The PDK used here is IHP SG13G2 with a modified .lib file: the timing, capacitance and power values were changed, while the .lef, .gds and wire RC files are unchanged. All results below are for the modified .lib, and differ from what the original PDK gives.

### config.mk
export PLATFORM = ihp-sg13g2
export DESIGN_NAME = priority_sequencer
export DESIGN_NICKNAME = d
export VERILOG_FILES = /design/src/rtl/gba_pe_pkg.sv /design/src/rtl/pe_slot_compare.sv /design/src/rtl/priority_sequencer.sv
export SDC_FILE = /design/constraint.sdc
export NUM_CORES = 1
export LEC_CHECK = 0
export ABC_AREA = 1
export CAP_MARGIN = 20
export CORE_ASPECT_RATIO = 0.5
export CORE_MARGIN = 22
export CORE_UTILIZATION = 45
export CTS_CLUSTER_SIZE = 5
export DETAILED_ROUTE_END_ITERATION = 8
export DONT_BUFFER_PORTS = 1
export LIB_FILES = /design/modified/sg13g2_stdcell_typ_1p20V_25C.lib
export PLACE_DENSITY_LB_ADDON = 0.3
export SLEW_MARGIN = 0
export SYNTH_ARGS = -nofsm -noshare
export SYNTH_HDL_FRONTEND = slang
export SYNTH_HIERARCHICAL = 1
export SYNTH_SLANG_ARGS = --single-unit
### constraint.sdc
create_clock -name clock -period 1.91 [get_ports clock]
set_clock_uncertainty 0.1 [all_clocks]
set_input_delay 0.0955 -clock clock [delete_from_list [all_inputs] [get_ports clock]]
set_output_delay 0.0955 -clock clock [all_outputs]
set_load 0.02 [all_outputs]
### src/rtl/gba_pe_pkg.sv
// gba_pe_pkg
// Shared definitions for the GBA compositor layer-priority sequencer:
// entry field positions, layer indices, the backdrop pseudo-layer, the
// sequencer state encoding and a helper that formats a backdrop entry.
// No ports (package).
package gba_pe_pkg;

  localparam int NUM_LAYERS = 5;
  localparam int ENTRY_W    = 20;
  localparam int IDX_W      = 3;
  localparam int COLOUR_W   = 16;
  localparam int PRIO_MSB   = 19;
  localparam int PRIO_LSB   = 17;
  localparam int TRANSP_BIT = 16;

  // Scan order of the candidates; the backdrop index is one past the last layer
  localparam logic [IDX_W-1:0] LAYER_OBJ      = 3'd0;
  localparam logic [IDX_W-1:0] LAYER_BG0      = 3'd1;
  localparam logic [IDX_W-1:0] LAYER_BG1      = 3'd2;
  localparam logic [IDX_W-1:0] LAYER_BG2      = 3'd3;
  localparam logic [IDX_W-1:0] LAYER_BG3      = 3'd4;
  localparam logic [IDX_W-1:0] LAYER_BACKDROP = 3'd5;

  localparam logic [2:0] BACKDROP_PRIO = 3'b111;

  typedef enum logic [1:0] {
    ST_IDLE = 2'd0,
    ST_SCAN = 2'd1,
    ST_DONE = 2'd2
  } seq_state_e;

  typedef struct packed {
    logic [2:0]          prio;
    logic                transparent;
    logic [COLOUR_W-1:0] colour;
  } pe_entry_t;

  // Backdrop is reported as an opaque entry at the weakest priority
  function automatic pe_entry_t backdrop_entry(input logic [COLOUR_W-1:0] colour);
    pe_entry_t e;
    e.prio        = BACKDROP_PRIO;
    e.transparent = 1'b0;
    e.colour      = colour;
    return e;
  endfunction

endpackage

### src/rtl/pe_slot_compare.sv
// pe_slot_compare
// Combinational priority comparator for one result slot. Decides whether the
// candidate should displace the slot's current holder.
// Ports:
//   cand       - candidate entry
//   cand_valid - candidate is enabled by the window mask and opaque
//   best       - entry currently held in the slot
//   best_valid - slot currently holds a real layer
//   replace    - candidate wins the slot
module pe_slot_compare
  import gba_pe_pkg::*;
(
  input  logic [ENTRY_W-1:0] cand,
  input  logic               cand_valid,
  input  logic [ENTRY_W-1:0] best,
  input  logic               best_valid,
  output logic               replace
);

  // Strict less-than: on a tie the earlier-scanned layer keeps the slot,
  // which is what makes OBJ beat an equal BG and BG0 beat BG1, etc.
  always_comb begin
    replace = cand_valid &&
              (!best_valid || (cand[PRIO_MSB:PRIO_LSB] < best[PRIO_MSB:PRIO_LSB]));
  end

endmodule

### src/rtl/priority_sequencer.sv
// priority_sequencer
// Per-pixel layer-priority scheduler. Accepts one pixel's OBJ + BG0..BG3
// candidates with the window mask, walks them through a shared comparator one
// per cycle, and reports the best and second-best visible layers. An empty
// slot reports the backdrop colour at layer index 5.
// Ports:
//   clock, reset          - clock and synchronous active-high reset
//   in_valid / in_ready   - candidate-set handshake
//   obj_entry, bg_entry   - candidates ({prio[2:0], transparent, colour[15:0]})
//   mask                  - window enables, bit0..3 = BG0..BG3, bit4 = OBJ
//   backdrop              - backdrop colour captured with the set
//   out_valid / out_ready - result handshake
//   top_entry/top_layer, second_entry/second_layer - ranked results
module priority_sequencer
  import gba_pe_pkg::*;
(
  input  logic                          clock,
  input  logic                          reset,
  input  logic                          in_valid,
  output logic                          in_ready,
  input  logic [ENTRY_W-1:0]            obj_entry,
  input  logic [3:0][ENTRY_W-1:0]       bg_entry,
  input  logic [NUM_LAYERS-1:0]         mask,
  input  logic [COLOUR_W-1:0]           backdrop,
  output logic                          out_valid,
  input  logic                          out_ready,
  output logic [ENTRY_W-1:0]            top_entry,
  output logic [IDX_W-1:0]              top_layer,
  output logic [ENTRY_W-1:0]            second_entry,
  output logic [IDX_W-1:0]              second_layer
);

  seq_state_e state_q, state_d;

  logic [NUM_LAYERS-1:0][ENTRY_W-1:0] ent_q, ent_d;
  logic [NUM_LAYERS-1:0]              mask_q, mask_d;
  logic [COLOUR_W-1:0]                backdrop_q, backdrop_d;
  logic [IDX_W-1:0]                   idx_q, idx_d;

  logic [ENTRY_W-1:0] top_q, top_d;
  logic [IDX_W-1:0]   top_layer_q, top_layer_d;
  logic               top_valid_q, top_valid_d;
  logic [ENTRY_W-1:0] sec_q, sec_d;
  logic [IDX_W-1:0]   sec_layer_q, sec_layer_d;
  logic               sec_valid_q, sec_valid_d;

  logic [ENTRY_W-1:0] cand;
  logic               cand_vis;
  logic               cand_valid;
  logic               replace_top;
  logic               replace_sec;
  logic [ENTRY_W-1:0] backdrop_fmt;

  // State register; reset abandons any scan in progress
  always_ff @(posedge clock) begin
    if (reset) begin
      state_q <= ST_IDLE;
    end else begin
      state_q <= state_d;
    end
  end

  // Next-state: accept a set in IDLE, step through all five layers, then hold
  // the result until the consumer takes it
  always_comb begin
    state_d = state_q;
    case (state_q)
      ST_IDLE: if (in_valid) state_d = ST_SCAN;
      ST_SCAN: if (idx_q == LAYER_BG3) state_d = ST_DONE;
      ST_DONE: if (out_ready) state_d = ST_IDLE;
      default: state_d = ST_IDLE;
    endcase
  end

  // Handshake outputs follow the state directly
  always_comb begin
    in_ready  = (state_q == ST_IDLE);
    out_valid = (state_q == ST_DONE);
  end

  // Candidate under evaluation this cycle. The mask bit order differs from the
  // scan order (OBJ sits on mask bit 4), so the mapping is spelled out here.
  always_comb begin
    cand     = '0;
    cand_vis = 1'b0;
    case (idx_q)
      LAYER_OBJ: begin cand = ent_q[0]; cand_vis = mask_q[4]; end
      LAYER_BG0: begin cand = ent_q[1]; cand_vis = mask_q[0]; end
      LAYER_BG1: begin cand = ent_q[2]; cand_vis = mask_q[1]; end
      LAYER_BG2: begin cand = ent_q[3]; cand_vis = mask_q[2]; end
      LAYER_BG3: begin cand = ent_q[4]; cand_vis = mask_q[3]; end
      default:   begin cand = '0;       cand_vis = 1'b0;      end
    endcase
    cand_valid = cand_vis && !cand[TRANSP_BIT];
  end

  pe_slot_compare u_cmp_top (
    .cand       (cand),
    .cand_valid (cand_valid),
    .best       (top_q),
    .best_valid (top_valid_q),
    .replace    (replace_top)
  );

  pe_slot_compare u_cmp_second (
    .cand       (cand),
    .cand_valid (cand_valid),
    .best       (sec_q),
    .best_valid (sec_valid_q),
    .replace    (replace_sec)
  );

  // Datapath next values. A new top pushes the old top down to second; a
  // candidate that loses to top can still claim the second slot.
  always_comb begin
    ent_d       = ent_q;
    mask_d      = mask_q;
    backdrop_d  = backdrop_q;
    idx_d       = idx_q;
    top_d       = top_q;
    top_layer_d = top_layer_q;
    top_valid_d = top_valid_q;
    sec_d       = sec_q;
    sec_layer_d = sec_layer_q;
    sec_valid_d = sec_valid_q;
    case (state_q)
      ST_IDLE: begin
        if (in_valid) begin
          ent_d       = {bg_entry, obj_entry};
          mask_d      = mask;
          backdrop_d  = backdrop;
          idx_d       = '0;
          top_d       = '0;
          top_layer_d = '0;
          top_valid_d = 1'b0;
          sec_d       = '0;
          sec_layer_d = '0;
          sec_valid_d = 1'b0;
        end
      end
      ST_SCAN: begin
        if (replace_top) begin
          sec_d       = top_q;
          sec_layer_d = top_layer_q;
          sec_valid_d = top_valid_q;
          top_d       = cand;
          top_layer_d = idx_q;
          top_valid_d = 1'b1;
        end else if (replace_sec) begin
          sec_d       = cand;
          sec_layer_d = idx_q;
          sec_valid_d = 1'b1;
        end
        idx_d = idx_q + IDX_W'(1);
      end
      default: ;
    endcase
  end

  // Datapath registers, cleared on reset so a stale scan leaves no trace
  always_ff @(posedge clock) begin
    if (reset) begin
      ent_q       <= '0;
      mask_q      <= '0;
      backdrop_q  <= '0;
      idx_q       <= '0;
      top_q       <= '0;
      top_layer_q <= '0;
      top_valid_q <= 1'b0;
      sec_q       <= '0;
      sec_layer_q <= '0;
      sec_valid_q <= 1'b0;
    end else begin
      ent_q       <= ent_d;
      mask_q      <= mask_d;
      backdrop_q  <= backdrop_d;
      idx_q       <= idx_d;
      top_q       <= top_d;
      top_layer_q <= top_layer_d;
      top_valid_q <= top_valid_d;
      sec_q       <= sec_d;
      sec_layer_q <= sec_layer_d;
      sec_valid_q <= sec_valid_d;
    end
  end

  // Result presentation: empty slots become the backdrop, and everything reads
  // zero while no result is being offered
  always_comb begin
    backdrop_fmt = backdrop_entry(backdrop_q);
    top_entry    = '0;
    top_layer    = '0;
    second_entry = '0;
    second_layer = '0;
    if (state_q == ST_DONE) begin
      top_entry    = top_valid_q ? top_q : backdrop_fmt;
      top_layer    = top_valid_q ? top_layer_q : LAYER_BACKDROP;
      second_entry = sec_valid_q ? sec_q : backdrop_fmt;
      second_layer = sec_valid_q ? sec_layer_q : LAYER_BACKDROP;
    end
  end

endmodule
### ihp-sg13g2_excerpts/config.mk
# Some lines of ihp-sg13g2/config.mk
# A value set with ?= is a default, which the design's own settings replace.
export DONT_USE_CELLS += \
sg13g2_lgcp_1 \
sg13g2_sighold \
sg13g2_slgcp_1 \
sg13g2_dfrbp_2
export IO_PLACER_V ?= Metal2
export IO_PLACER_H ?= Metal3
export MIN_ROUTING_LAYER    ?= Metal2
export MAX_ROUTING_LAYER    ?= Metal5
### ihp-sg13g2_excerpts/tech.lef
# Some lines of ihp-sg13g2/lef/sg13g2_tech.lef
LAYER Metal1
  TYPE ROUTING ;
  DIRECTION HORIZONTAL ;
  PITCH 0.42 ;
  WIDTH 0.16 ;
END Metal1
LAYER Metal2
  TYPE ROUTING ;
  DIRECTION VERTICAL ;
  PITCH 0.48 ;
  WIDTH 0.20 ;
END Metal2
LAYER Metal3
  TYPE ROUTING ;
  DIRECTION HORIZONTAL ;
  PITCH 0.42 ;
  WIDTH 0.20 ;
END Metal3
LAYER Metal4
  TYPE ROUTING ;
  DIRECTION VERTICAL ;
  PITCH 0.48 ;
  WIDTH 0.20 ;
END Metal4
LAYER Metal5
  TYPE ROUTING ;
  DIRECTION HORIZONTAL ;
  PITCH 0.42 ;
  WIDTH 0.20 ;
END Metal5
# Some lines of ihp-sg13g2/lef/sg13g2_stdcell.lef
SITE CoreSite
  CLASS CORE ;
  SIZE 0.48 BY 3.78 ;
END CoreSite
### ihp-sg13g2_excerpts/setRC.tcl
# Some lines of ihp-sg13g2/setRC.tcl
# Resistance in kohm and capacitance in pF, per um of wire. Final timing uses extracted values instead.
set_layer_rc -layer Metal2 -resistance 2.53519E-03 -capacitance 1.69121E-04
set_layer_rc -layer Metal3 -resistance 1.54329E-03 -capacitance 1.82832E-04
set_layer_rc -layer Metal4 -resistance 6.31424E-04 -capacitance 1.66454E-04
set_layer_rc -layer Metal5 -resistance 6.84051E-04 -capacitance 8.57431E-05
set_wire_rc -signal -resistance 2.07259E-03 -capacitance 1.73072E-04
set_wire_rc -clock -resistance 2.48603E-03 -capacitance 1.44812E-04
### ihp-sg13g2_excerpts/modified/cells.lib
/* modified .lib: these are not the original PDK's values */
/* An excerpt, not the whole library; the values are the modified ones that the flow read. It holds,
   for a selection of cell families, the type with the most instances after synthesis of run 1. It
   also covers part of the worst setup path after synthesis of run 1. Some of that path's arcs have
   their delay table, with only the index points near the path's slews and loads. Further tables are
   examples, with their first few index points only. Everything else is left out. */
/* /design/modified/sg13g2_stdcell_typ_1p20V_25C.lib (modified) */
library (sg13g2_stdcell_typ_1p20V_25C) {
  delay_model : table_lookup;
  capacitive_load_unit (1,pf);
  leakage_power_unit : "1pW";
  time_unit : "1ns";
  voltage_unit : "1V";
  nom_voltage : 1.2;
  power_lut_template (POWER_7x7ds1) {
    variable_1 : input_transition_time;
    variable_2 : total_output_net_capacitance;
  }
  lu_table_template (TIMING_DELAY_7x7ds1) {
    variable_1 : input_net_transition;
    variable_2 : total_output_net_capacitance;
  }
  power_lut_template (passive_POWER_7x1ds1) {
    variable_1 : input_transition_time;
  }
  cell (sg13g2_a21oi_1) {
    area : 9.072;
    cell_leakage_power : 137.372;
    pin (Y) {
      direction : "output";
      function : "!((A1*A2)+B1)";
      timing () {
        related_pin : "A1";
        timing_sense : negative_unate;
        timing_type : combinational;
        cell_rise (TIMING_DELAY_7x7ds1) {
          index_1 ("0.0186, 0.0966");
          index_2 ("0.001, 0.0234, 0.039");
          values ( \
            "0.0586378, 0.223379, 0.33592", \
            "0.0908097, 0.263952, 0.377024" \
          );
        }
      }
    }
    pin (A1) {
      direction : "input";
      capacitance : 0.00346601;
    }
    pin (A2) {
      direction : "input";
      capacitance : 0.00350691;
    }
    pin (B1) {
      direction : "input";
      capacitance : 0.00331003;
    }
  }
  cell (sg13g2_buf_1) {
    area : 7.2576;
    cell_leakage_power : 141.206;
    pin (X) {
      direction : "output";
      function : "A";
      internal_power () {
        related_pin : "A";
        rise_power (POWER_7x7ds1) {
          index_1 ("0.0186, 0.0966, 0.174");
          index_2 ("0.001, 0.0234");
          values ( \
            "0.00537155, 0.00575695", \
            "0.00511647, 0.00543236", \
            "0.00515218, 0.00538392" \
          );
        }
      }
    }
    pin (A) {
      direction : "input";
      capacitance : 0.00185598;
    }
  }
  cell (sg13g2_buf_2) {
    area : 9.072;
    pin (X) {
      direction : "output";
      function : "A";
      timing () {
        related_pin : "A";
        timing_sense : positive_unate;
        timing_type : combinational;
        cell_fall (TIMING_DELAY_7x7ds1) {
          index_1 ("0.0186, 0.0966");
          index_2 ("0.001, 0.0468");
          values ( \
            "0.0500591, 0.100506", \
            "0.0798095, 0.131322" \
          );
        }
      }
    }
    pin (A) {
      direction : "input";
      capacitance : 0.00214779;
    }
  }
  cell (sg13g2_dfrbpq_1) {
    area : 48.9888;
    cell_leakage_power : 1077.19;
    pin (Q) {
      direction : "output";
      function : "IQ";
      timing () {
        related_pin : "CLK";
        timing_sense : non_unate;
        timing_type : rising_edge;
        cell_fall (TIMING_DELAY_7x7ds1) {
          index_1 ("0.0186, 0.0966");
          index_2 ("0.001, 0.0234, 0.039");
          values ( \
            "0.117257, 0.15893, 0.185236", \
            "0.145839, 0.187608, 0.214018" \
          );
        }
      }
    }
    pin (CLK) {
      direction : "input";
      capacitance : 0.00285277;
      internal_power () {
        rise_power (passive_POWER_7x1ds1) {
          index_1 ("0.0186, 0.0966, 0.174");
          values ( \
            "0.0169016, 0.0163106, 0.016351" \
          );
        }
      }
    }
    pin (D) {
      direction : "input";
      capacitance : 0.00146221;
    }
    pin (RESET_B) {
      direction : "input";
      capacitance : 0.00523926;
    }
    ff (IQ,IQN) {
      clear : "RESET_B'";
      clocked_on : "CLK";
      next_state : "D";
    }
  }
  cell (sg13g2_inv_1) {
    area : 5.4432;
    cell_leakage_power : 150.578;
    pin (Y) {
      direction : "output";
      function : "!(A)";
      timing () {
        related_pin : "A";
        timing_sense : negative_unate;
        timing_type : combinational;
        cell_rise (TIMING_DELAY_7x7ds1) {
          index_1 ("0.0186, 0.0966");
          index_2 ("0.001, 0.0234");
          values ( \
            "0.0271454, 0.112064", \
            "0.0525801, 0.16814" \
          );
        }
      }
    }
    pin (A) {
      direction : "input";
      capacitance : 0.00329757;
    }
  }
  cell (sg13g2_inv_4) {
    area : 10.8864;
    pin (Y) {
      direction : "output";
      function : "!(A)";
      timing () {
        related_pin : "A";
        timing_sense : negative_unate;
        timing_type : combinational;
        cell_fall (TIMING_DELAY_7x7ds1) {
          index_1 ("0.0186, 0.0966");
          index_2 ("0.001, 0.0936, 0.156");
          values ( \
            "0.0214693, 0.0951909, 0.141165", \
            "0.042214, 0.155334, 0.205347" \
          );
        }
      }
    }
    pin (A) {
      direction : "input";
      capacitance : 0.0129043;
    }
  }
  cell (sg13g2_nand2_1) {
    area : 7.2576;
    cell_leakage_power : 169.803;
    pin (Y) {
      direction : "output";
      function : "!(A*B)";
      timing () {
        related_pin : "A";
        timing_sense : negative_unate;
        timing_type : combinational;
        cell_fall (TIMING_DELAY_7x7ds1) {
          index_1 ("0.0186, 0.0966, 0.174");
          index_2 ("0.001, 0.0234, 0.039");
          values ( \
            "0.0316568, 0.130349, 0.197277", \
            "0.0555778, 0.173879, 0.241686", \
            "0.0690613, 0.211258, 0.283699" \
          );
        }
      }
    }
    pin (A) {
      direction : "input";
      capacitance : 0.00236646;
    }
    pin (B) {
      direction : "input";
      capacitance : 0.00244206;
    }
  }
  cell (sg13g2_nor2_1) {
    area : 7.2576;
    cell_leakage_power : 104.484;
    pin (Y) {
      direction : "output";
      function : "!(A+B)";
      internal_power () {
        related_pin : "B";
        rise_power (POWER_7x7ds1) {
          index_1 ("0.0186, 0.0966, 0.174");
          index_2 ("0.001, 0.0234, 0.039");
          values ( \
            "0.00283408, 0.00336417, 0.00336735", \
            "0.00272824, 0.0030428, 0.00308786", \
            "0.00292375, 0.00301473, 0.00303889" \
          );
        }
      }
    }
    pin (A) {
      direction : "input";
      capacitance : 0.00252376;
    }
    pin (B) {
      direction : "input";
      capacitance : 0.00242282;
    }
  }
  cell (sg13g2_nor2_2) {
    area : 10.8864;
    pin (Y) {
      direction : "output";
      function : "!(A+B)";
      timing () {
        related_pin : "A";
        timing_sense : negative_unate;
        timing_type : combinational;
        cell_fall (TIMING_DELAY_7x7ds1) {
          index_1 ("0.0186, 0.0966");
          index_2 ("0.001, 0.0234");
          values ( \
            "0.0193887, 0.0416699", \
            "0.0400897, 0.0754121" \
          );
        }
      }
    }
    pin (A) {
      direction : "input";
      capacitance : 0.00481676;
    }
    pin (B) {
      direction : "input";
      capacitance : 0.00465159;
    }
  }
  cell (sg13g2_o21ai_1) {
    area : 9.072;
    cell_leakage_power : 189.96;
    pin (Y) {
      direction : "output";
      function : "!((A1+A2)*B1)";
      timing () {
        related_pin : "A2";
        timing_sense : negative_unate;
        timing_type : combinational;
        cell_rise (TIMING_DELAY_7x7ds1) {
          index_1 ("0.0186, 0.0966");
          index_2 ("0.001, 0.0234, 0.039");
          values ( \
            "0.0637473, 0.235837, 0.352872", \
            "0.0958082, 0.274671, 0.39209" \
          );
        }
      }
    }
    pin (A1) {
      direction : "input";
      capacitance : 0.00397843;
    }
    pin (A2) {
      direction : "input";
      capacitance : 0.00394191;
    }
    pin (B1) {
      direction : "input";
      capacitance : 0.00378736;
    }
  }
  cell (sg13g2_tiehi) {
    area : 7.2576;
    cell_leakage_power : 74.3246;
    pin (L_HI) {
      direction : "output";
      function : "1";
    }
  }
}
The following results are with the modified .lib, not the original.
## Cells and area after synthesis of run 1, for the excerpt's cell types

Cells by type:

| cell | count | area of all instances (sq um) |
|---|---|---|
| nor2_1 | 497 | 3607.0 |
| dfrbpq_1 | 174 | 8524.1 |
| inv_1 | 69 | 375.6 |
| buf_1 | 67 | 486.3 |
| nand2_1 | 58 | 420.9 |
| a21oi_1 | 23 | 208.7 |
| o21ai_1 | 22 | 199.6 |
| nor2_2 | 17 | 185.1 |
| buf_2 | 11 | 99.8 |
| inv_4 | 4 | 43.5 |
| tiehi | 1 | 7.3 |
| other types (11) | 337 | 3182.2 |
| all cells | 1280 | 17339.9 |

## Worst setup path after synthesis of run 1, arc by arc

Ideal clock, no wire load.

| start of the path | value |
|---|---|
| path type | register to register |
| launch clock arrival | 0.0000 ns |

Arc by arc:

| cell | pins | edge in and out | slew at the input (ns) | output load (pF) | cell delay (ns) | arrival at the output (ns) |
|---|---|---|---|---|---|---|
| dfrbpq_1 | CLK to Q | rise to fall | 0.0000 | 0.0069 | 0.1214 | 0.1214 |
| buf_8 | A to X | fall to fall | 0.0239 | 0.0253 | 0.0608 | 0.1822 |
| inv_4 | A to Y | fall to rise | 0.0207 | 0.0097 | 0.0311 | 0.2133 |
| nand2_2 | A to Y | rise to fall | 0.0239 | 0.0186 | 0.0718 | 0.2851 |
| nor2_2 | B to Y | fall to rise | 0.0705 | 0.0191 | 0.0879 | 0.3730 |
| buf_8 | A to X | rise to rise | 0.0834 | 0.0252 | 0.0794 | 0.4524 |
| nand2_1 | A to Y | rise to fall | 0.0237 | 0.0024 | 0.0392 | 0.4916 |
| nand2_1 | B to Y | fall to rise | 0.0286 | 0.0025 | 0.0359 | 0.5275 |
| nor2b_1 | A to Y | rise to fall | 0.0268 | 0.0078 | 0.0333 | 0.5608 |
| inv_1 | A to Y | fall to rise | 0.0310 | 0.0148 | 0.0864 | 0.6471 |
| nand2_2 | B to Y | rise to fall | 0.0908 | 0.0024 | 0.0618 | 0.7089 |
| nand2_1 | B to Y | fall to rise | 0.0292 | 0.0025 | 0.0361 | 0.7450 |
| (+2 left out) | n/a | n/a | n/a | n/a | n/a | n/a |
| nor2b_2 | A to Y | rise to fall | 0.0482 | 0.0021 | 0.0238 | 0.8387 |
| buf_2 | A to X | fall to fall | 0.0177 | 0.0338 | 0.0858 | 0.9245 |
| inv_4 | A to Y | fall to rise | 0.0518 | 0.0240 | 0.0563 | 0.9808 |
| nor2_2 | A to Y | rise to fall | 0.0494 | 0.0074 | 0.0354 | 1.0162 |
| nor2_2 | B to Y | fall to rise | 0.0234 | 0.0169 | 0.0667 | 1.0829 |
| inv_4 | A to Y | rise to fall | 0.0715 | 0.0278 | 0.0646 | 1.1475 |
| nor2_2 | B to Y | fall to rise | 0.0474 | 0.0071 | 0.0482 | 1.1957 |
| buf_8 | A to X | rise to rise | 0.0428 | 0.0434 | 0.0691 | 1.2648 |
| inv_8 | A to Y | rise to fall | 0.0294 | 0.0287 | 0.0357 | 1.3005 |
| buf_8 | A to X | fall to fall | 0.0252 | 0.0372 | 0.0647 | 1.3653 |
| o21ai_1 | A2 to Y | fall to rise | 0.0243 | 0.0025 | 0.0776 | 1.4429 |
| nor2_1 | A to Y | rise to fall | 0.0682 | 0.0015 | 0.0354 | 1.4783 |

| at the end point | value |
|---|---|
| arrival time | 1.4783 ns |
| required time | 1.7202 ns |
| path slack | 0.2419 ns |

The following results are with the modified .lib, not the original.
==> results of run 1 <==
what timing repair did:
| action | in CTS | in global routing |
|---|---|---|
| setup endpoints to repair | 17 | 49 |
| hold buffers | 233 | 1 |
| endpoints found under the hold margin | 153 | 1 |
| resized for setup | 4 | 23 |
| pin swaps | 1 | 5 |
| setup buffers | 2 | 12 |
path summary, 6_finish.rpt:
kind                            slack, ns         to  cells past startpoint  startpoint
worst max-delay path                 0.05   sec_q[2]                     21    idx_q[0]
worst min-delay path                 0.06  sec_q[10]                      3       reset
worst max register to register       0.05   sec_q[2]                     21    idx_q[0]
worst min register to register       0.13  ent_q[14]                      2   ent_q[14]
power groups by stage:
stage / clock [mW] / combinational, mW / sequential [mW]
6_report: 3.76 / 1.27 / 8.25
5_1_grt: 3.93 / 1.39 / 8.27
4_1_cts: 3.77 / 1.20 / 8.24
3_5_place_dp: 0 / 0.844 / 8.29
3_3_place_gp: 0 / 0.826 / 8.29
2_1_floorplan: 0 / 0.709 / 8.24
worst reg2reg max path, stage delays in order, from the launching register on:
cell      delay [ns]
dfrbpq_1        0.16
nor2_2          0.07
nand2_2         0.13
nor2b_1         0.11
nor2_1          0.06
nand2_1         0.05
nor2b_2         0.04
inv_2           0.06
nor2_1          0.04
nor2_1          0.05
nor2_1          0.03
nor2b_1         0.05
nor2b_2         0.04
inv_4           0.05
nor2_2          0.03
nor2_2          0.10
inv_4           0.09
nor2_2          0.15
inv_8           0.07
buf_4           0.08
o21ai_1         0.13
nor2_1          0.06
metrics by stage:
step | hold WS, ns | power [mW]
after detailed placement | 0.09150 | 9.135
after global placement | 0.08948 | 9.112
final | 0.05673 | 13.27
after floorplan | 0.08709 | 8.944
after global routing | 0.1038 | 13.59
after CTS | 0.01056 | 13.22
area by class of cell:
cell class	instances	area (um^2)	share of cell area
Sequential cell	174	8526	0.3514
Tie cell	174	1263	0.05205
Timing Repair Buffer	359	4774	0.1968
Clock buffer	63	1707	0.07038
Multi-Input combinational cell	937	7591	0.3129
Inverter	64	399.2	0.01645
layer usage:
metal	vias to the layer above	track usage
Metal5	-	0
Metal4	2	0.002787
Metal3	275	0.1504
Metal2	4427	0.2527
Metal1	4943	-
registers in the layout (all words and copies together), names as in the netlist:
| register | count |
|---|---|
| sec_valid_q | 1 |
| sec_layer_q | 3 |
| idx_q | 3 |
| top_q | 20 |
| mask_q | 5 |
| ent_q | 100 |
| top_layer_q | 3 |
| sec_q | 20 |
| top_valid_q | 1 |
| state_q | 2 |
| backdrop_q | 16 |
==> flow_summary.json, run 1 <==
{
  "status": "finished with violations",
  "violations": "max-fanout violations",
  "fin_crit_ns": 1.858,
  "avgRoutedWirePerCell_um": 25.23,
  "nNetsFinal": 1884,
  "avgSynthCellArea_um2": 13.65,
  "worstSetupEndpointType": "register",
  "cp-start-kind": "register",
  "worstPathArrival_ns": 1.95,
  "drive_gt1_frac": 0.06719,
  "highest-signal-layer": "Metal5",
  "die_h_um": 182.5,
  "dr_wl_metal3_mm": 18.47,
  "place_area_um2": 18500,
  "seqPwrFrac": 0.621,
  "nFillCells": 1827,
  "hold_viol": 0,
  "ys_warn_count": 5,
  "grt_max_degree": 117,
  "cts-root-buf": "buf_8",
  "grt_pass1_vias": 9903,
  "leakage_nw": 1398,
  "setup_violations": 0,
  "cts_buffers": 49,
  "clock_sinks": 174,
  "p_int_mw": 11.41,
  "dieArea_um2": 58550,
  "cpLargestDelayFamily": "simple AND/OR/NAND/NOR gates",
  "drv_cap": 0,
  "initial_core_util": 0.4586,
  "cts_buffer_depth": 3,
  "slew-limit-headroom": 0.8561,
  "critPathRequiredTime_ns": 2.00,
  "fin_util": 0.6448,
  "vdd_ir_drop_max_v": 0.005485,
  "tightest_slew_ns": 0.3609,
  "setup_tns_ns": 0,
  "coreArea_um2": 37620,
  "final_common_cell": "nor2_1",
  "routed_wl_mm": 44.68,
  "ant_nets": 0,
  "path_buf_inv": 5,
  "metal2_length_mm": 24.38,
  "dp_hpwl_mm": 31.16,
  "vias": 9647,
  "antenna_found_initial": 0,
  "swShare": 0.1400,
  "area_delta_synth_final_pct": 40.61,
  "tapCellCount": 0,
  "fin_ws_ns": 0.05166,
  "design_area_um2": 24260,
  "min_period_over_period": 0.9730,
  "fmax_mhz": 538.1,
  "path_cells": "nor2_2 > nand2_2 > nor2b_1 > nor2_1 > nand2_1 > nor2b_2 > inv_2 > nor2_1 > nor2_1 > nor2_1 > nor2b_1 > nor2b_2 > inv_4 > nor2_2 > nor2_2 > inv_4 > nor2_2 > inv_8 > buf_4 > o21ai_1 > nor2_1",
  "grt_use_total": 0.09859,
  "p_comb_frac": 0.096,
  "syn_inst": 1264,
  "slowest_delay_ns": 0.16,
  "drcViolationCount": 0,
  "dieWidth_um": 320.9,
  "grt_pass1_wl_mm": 67.85,
  "io-pin-count": 173,
  "clk_latency_ns": 0.28,
  "cp_max_fo": 8,
  "switchingPower_mw": 1.859,
  "drv_slew": 0,
  "pre_cts_slack_ns": -0.04088,
  "cts_tree": "done",
  "viasPerCell": 5.447,
  "crit_path_frequent_cell": "nor2_1",
  "drt-pass1-iter-count": 5,
  "diodes": 0,
  "syn_area_um2": 17250,
  "path_class": "reg2reg",
  "port_buffers": 0,
  "cp_slowest_cell": "dfrbpq_1",
  "route.metal4.wl_mm": 1.831,
  "drt-initial-drc-count": 511,
  "h-tree-depth": 5,
  "rows": 36,
  "hold_path.class": "in2reg",
  "instances_no_fill": 1771,
  "clkPwrFrac": 0.283,
  "numPlacedInstances": 1454,
  "gp_congestion": 0.5033,
  "final_cell_mix": "nor2_1 (496), dlygate4sd3_1 (234), nor3_1 (198)",
  "overflow": 0,
  "clkTransAtPathRegs_ns": 0.03,
  "p_per_area_nw_per_um2": 547.1,
  "fanout_violations": 1
}
No activity file was read; power rests on OpenSTA's default activity.
==> run 2, diff against run 1 <==
--- a/config.mk
+++ b/config.mk
@@ -8,7 +8,6 @@
 export ABC_AREA = 1
 export CAP_MARGIN = 20
 export CORE_ASPECT_RATIO = 0.5
-export CORE_MARGIN = 22
 export CORE_UTILIZATION = 45
 export CTS_CLUSTER_SIZE = 5
 export DETAILED_ROUTE_END_ITERATION = 8
The following results are with the modified .lib, not the original.
==> flow_summary.json, run 2 (synthesis gave the netlist of run 1 again) <==
{
  "fin_ws_ns": 0.1018,
  "dieArea_um2": 54100,
  "drt-initial-drc-count": 516,
  "cts-root-buf": "buf_8",
  "dp_hpwl_mm": 30.45,
  "dieWidth_um": 311.9,
  "clk_latency_ns": 0.28,
  "critPathRequiredTime_ns": 2.00,
  "reg_top3": "ent_q: 100 flops, sec_q: 20 flops, top_q: 20 flops",
  "overflow": 0,
  "place_area_um2": 18510,
  "grt_max_degree": 94,
  "status": "finished with violations",
  "fmax_mhz": 553.0,
  "routed_wl_mm": 43.54,
  "violations": "max-fanout violations",
  "instances_no_fill": 1753,
  "io-pin-count": 173,
  "cp_slowest_cell": "dlygate4sd3_1",
  "area_delta_synth_final_pct": 38.24,
  "grt_use_total": 0.1040,
  "final_cell_mix": "nor2_1 (497), dlygate4sd3_1 (208), nor3_1 (198)",
  "cpLargestDelayFamily": "simple AND/OR/NAND/NOR gates",
  "holdWs_ns": 0.04584,
  "avgRoutedWirePerCell_um": 24.84,
  "fanout_violations": 1,
  "clkTransAtPathRegs_ns": 0.02,
  "worstSetupEndpointType": "register",
  "hold_viol": 0,
  "viasPerCell": 5.435,
  "nFillCells": 1913,
  "slew-limit-headroom": 0.8603,
  "nNetsFinal": 1866,
  "grt_pass1_vias": 9665,
  "grt_pass1_wl_mm": 66.67,
  "drv_cap": 0,
  "rows": 36,
  "cts_buffers": 49,
  "seq_area_um2": 8529,
  "drive_gt1_frac": 0.06617,
  "drv_slew": 0,
  "numPlacedInstances": 1456,
  "min_period_over_period": 0.9467,
  "multi_input_area_um2": 7566,
  "leakage_nw": 1400,
  "coreArea_um2": 37620,
  "pre_cts_slack_ns": -0.04487,
  "antenna_found_initial": 0,
  "vdd_ir_drop_max_v": 0.01239,
  "setup_violations": 0,
  "fin_crit_ns": 1.808,
  "worstPathArrival_ns": 1.89,
  "cts_buffer_depth": 3,
  "fin_util": 0.6339,
  "clock_sinks": 174,
  "final_common_cell": "nor2_1",
  "die_h_um": 173.5,
  "hold_path.class": "in2reg",
  "power_mw": 13.24,
  "h-tree-depth": 5,
  "top_register": "ent_q",
  "cp_max_fo": 8,
  "cts_tree": "done",
  "path_cells": "nand2_2 > buf_1 > buf_1 > nor3_1 > nor2_1 > nand2_1 > nor2b_1 > inv_1 > nor2b_1 > nor2b_2 > inv_4 > nor2_2 > buf_2 > a21oi_1 > nor2_1 > dlygate4sd3_1",
  "vias": 9528,
  "port_buffers": 0,
  "design_area_um2": 23850,
  "largest_reg_flops": 100,
  "initial_core_util": 0.4586,
  "path_class": "reg2reg",
  "p_per_area_nw_per_um2": 555.0,
  "gp_congestion": 0.4968,
  "setup_tns_ns": 0,
  "tightest_slew_ns": 0.3504,
  "diodes": 0,
  "tapCellCount": 0,
  "slowest_delay_ns": 0.30,
  "cp-start-kind": "register",
  "path_buf_inv": 6,
  "ant_nets": 0,
  "drt-pass1-iter-count": 5,
  "drcViolationCount": 0
}
run 2: cell types whose count changed in the layout (fill, tap and decap cells not counted), sizes merged:
cell and delta:
dlygate4sd3 -26, buf +8
run 2: worst paths after layout:
check / startpoint / to / slack [ns] / depth (start not counted)
worst max-delay path: idx_q[0] / top_valid_q / 0.10 / 16
worst min-delay path: in_valid / idx_q[0] / 0.05 / 3
worst max register to register: idx_q[0] / top_valid_q / 0.10 / 16
worst min register to register: ent_q[47] / ent_q[47] / 0.13 / 2
run 2: metal layers:
layer / GRT usage / vias to the layer above / wire (um)
Metal3: 0.1578 / 301 / 18340
Metal4: 0.002682 / 7 / 1869
Metal5: 0 / - / 58
Metal2: 0.2671 / 4322 / 23270
Metal1: - / 4898 / -
run 2: worst register-to-register path, delay by kind of cell (launching register included):
kind | cells | stage delay, ns
AOI/OAI and AO/OA | 1 | 0.05
buffers and inverters | 6 | 0.69
and+or+nand+nor | 9 | 0.70
DFF | 1 | 0.17
run 2: cell type report:
cell class | instances | area share
multi-input combinational | 937 | 0.3172
timing repair buffer | 341 | 0.1839
tie | 174 | 0.05295
sequential | 174 | 0.3576
clock buffer | 63 | 0.07159
inverter | 64 | 0.01674
run 2: repair_timing:
action	in CTS	in global routing
pin swaps	1	8
setup buffers	1	15
resized for setup	1	19
setup endpoints to repair	14	52
endpoints found under the hold margin	152	0
hold buffers	208	0
run 2: report_power, final:
group / switching (mW) / total [mW] / internal (mW)
clock: 1.19 / 3.77 / 2.57
combinational: 0.545 / 1.22 / 0.673
sequential: 0.127 / 8.25 / 8.12
==> run 3, diff against run 2 <==
--- a/config.mk
+++ b/config.mk
@@ -12,8 +12,10 @@
 export CTS_CLUSTER_SIZE = 5
 export DETAILED_ROUTE_END_ITERATION = 8
 export DONT_BUFFER_PORTS = 1
+export GPL_ROUTABILITY_DRIVEN = 1
 export LIB_FILES = /design/modified/sg13g2_stdcell_typ_1p20V_25C.lib
 export PLACE_DENSITY_LB_ADDON = 0.3
+export RECOVER_POWER = 50
 export SLEW_MARGIN = 0
 export SYNTH_ARGS = -nofsm -noshare
 export SYNTH_HDL_FRONTEND = slang
The following results are with the modified .lib, not the original.
==> flow_summary.json, run 3 (synthesis gave the netlist of run 1 again) <==
{
  "gp_congestion": 0.4968,
  "clk_latency_ns": 0.28,
  "route.metal4.wl_mm": 1.759,
  "antenna_found_initial": 0,
  "setup_tns_ns": 0,
  "fanout_violations": 1,
  "vdd_ir_drop_max_v": 0.01239,
  "io-pin-count": 173,
  "power_mw": 13.24,
  "nNetsFinal": 1866,
  "slowest_delay_ns": 0.30,
  "final_cell_mix": "nor2_1 (498), dlygate4sd3_1 (208), nor3_1 (198)",
  "tightest_slew_ns": 0.3504,
  "drv_cap": 0,
  "worstSetupEndpointType": "register",
  "path_cells": "nand2_2 > buf_1 > buf_1 > nor3_1 > nor2_1 > nand2_1 > nor2b_1 > inv_1 > nor2b_1 > nor2b_2 > inv_4 > nor2_2 > buf_2 > a21oi_1 > nor2_1 > dlygate4sd3_1",
  "initial_core_util": 0.4586,
  "cts-root-buf": "buf_8",
  "status": "finished with violations",
  "dp_hpwl_mm": 30.45,
  "drt-initial-drc-count": 518,
  "avgRoutedWirePerCell_um": 24.85,
  "vias": 9526,
  "routed_wl_mm": 43.57,
  "p_per_area_nw_per_um2": 555.1,
  "cp-start-kind": "register",
  "hold_viol": 0,
  "fmax_mhz": 553.6,
  "cts_buffer_depth": 3,
  "grt_pass1_vias": 9665,
  "clock_sinks": 174,
  "h-tree-depth": 5,
  "leakage_nw": 1400,
  "worstPathArrival_ns": 1.89,
  "rows": 36,
  "ant_nets": 0,
  "drcViolationCount": 0,
  "drv_slew": 0,
  "fin_crit_ns": 1.806,
  "area_delta_synth_final_pct": 38.21,
  "drt-pass1-iter-count": 5,
  "tapCellCount": 0,
  "fin_util": 0.6338,
  "diodes": 0,
  "dieWidth_um": 311.9,
  "grt_pass1_wl_mm": 66.67,
  "critPathRequiredTime_ns": 2.00,
  "largest_reg_flops": 100,
  "grt_max_degree": 94,
  "top_register": "ent_q",
  "cts_tree": "done",
  "die_h_um": 173.5,
  "cp_slowest_cell": "dlygate4sd3_1",
  "violations": "max-fanout violations",
  "dieArea_um2": 54100,
  "reg_top3": "ent_q: 100 flops, sec_q: 20 flops, top_q: 20 flops",
  "min_period_over_period": 0.9457,
  "grt_use_total": 0.1040,
  "clkTransAtPathRegs_ns": 0.02,
  "drive_gt1_frac": 0.06503,
  "hold_path.class": "in2reg",
  "port_buffers": 0,
  "dr_wl_metal3_mm": 18.34,
  "path_class": "reg2reg",
  "holdWs_ns": 0.04981,
  "viasPerCell": 5.434,
  "final_common_cell": "nor2_1",
  "cts_buffers": 49,
  "setup_violations": 0,
  "overflow": 0,
  "slew-limit-headroom": 0.8603,
  "metal2_length_mm": 23.39,
  "coreArea_um2": 37620,
  "cp_max_fo": 8
}
## run 3: routing by layer
layer,global-route usage,share of wire,vias to the layer above
Metal1,-,-,4897
Metal2,0.2671,0.54,4316
Metal3,0.1578,0.42,304
Metal4,0.002682,0.040,9
Metal5,0,0.0019,-
## run 3: through the flow
| step | worst slack, ns | cell area, um^2 | cells |
|---|---|---|---|
| floorplan | 0.2419 | 18510 | 1437 |
| global placement | 0.07248 | 18510 | 1456 |
| detailed placement | -0.04487 | 18510 | 1456 |
| CTS | 0.0006202 | 23630 | 1728 |
| global route | -0.02943 | 23840 | 1753 |
| finish | 0.1038 | 23840 | 1753 |
## run 3: path summary, 6_finish.rpt
kind,startpoint,to,slack [ns],cells after the start
worst min-delay path,in_valid,idx_q[0],0.05,3
worst max register to register,idx_q[0],top_valid_q,0.10,16
worst min register to register,ent_q[47],ent_q[47],0.13,2
worst max-delay path,idx_q[0],top_valid_q,0.10,16
## run 3: cell type report
cell class | count | area [um^2]
fillers | 1915 | 13780
flip-flops and latches | 174 | 8529
multi-input cells | 937 | 7562
repair buffers | 341 | 4385
clock buffers | 63 | 1707
tie cells | 174 | 1263
inverters | 64 | 397.4
## run 3: power by group
part           switching [mW]  internal [mW]
Clock                    1.19           2.57
Combinational           0.544          0.673
Sequential              0.127           8.12
Total                    1.86           11.4
## run 3: critical path, delay by kind of cell (launching register included)
kind | cells | cell delay (ns)
buffers and inverters | 6 | 0.70
flip-flops | 1 | 0.17
AO/OA/AOI/OAI | 1 | 0.05
AND/OR/NAND/NOR | 9 | 0.69
## run 3: timing repair
item                                    4_1_cts  5_1_grt
hold buffers                                208        0
pin swaps                                     1        8
setup buffers                                 1       15
resized for setup                             1       19
hold endpoints to repair                    152        0
endpoints found under the setup margin       14       52
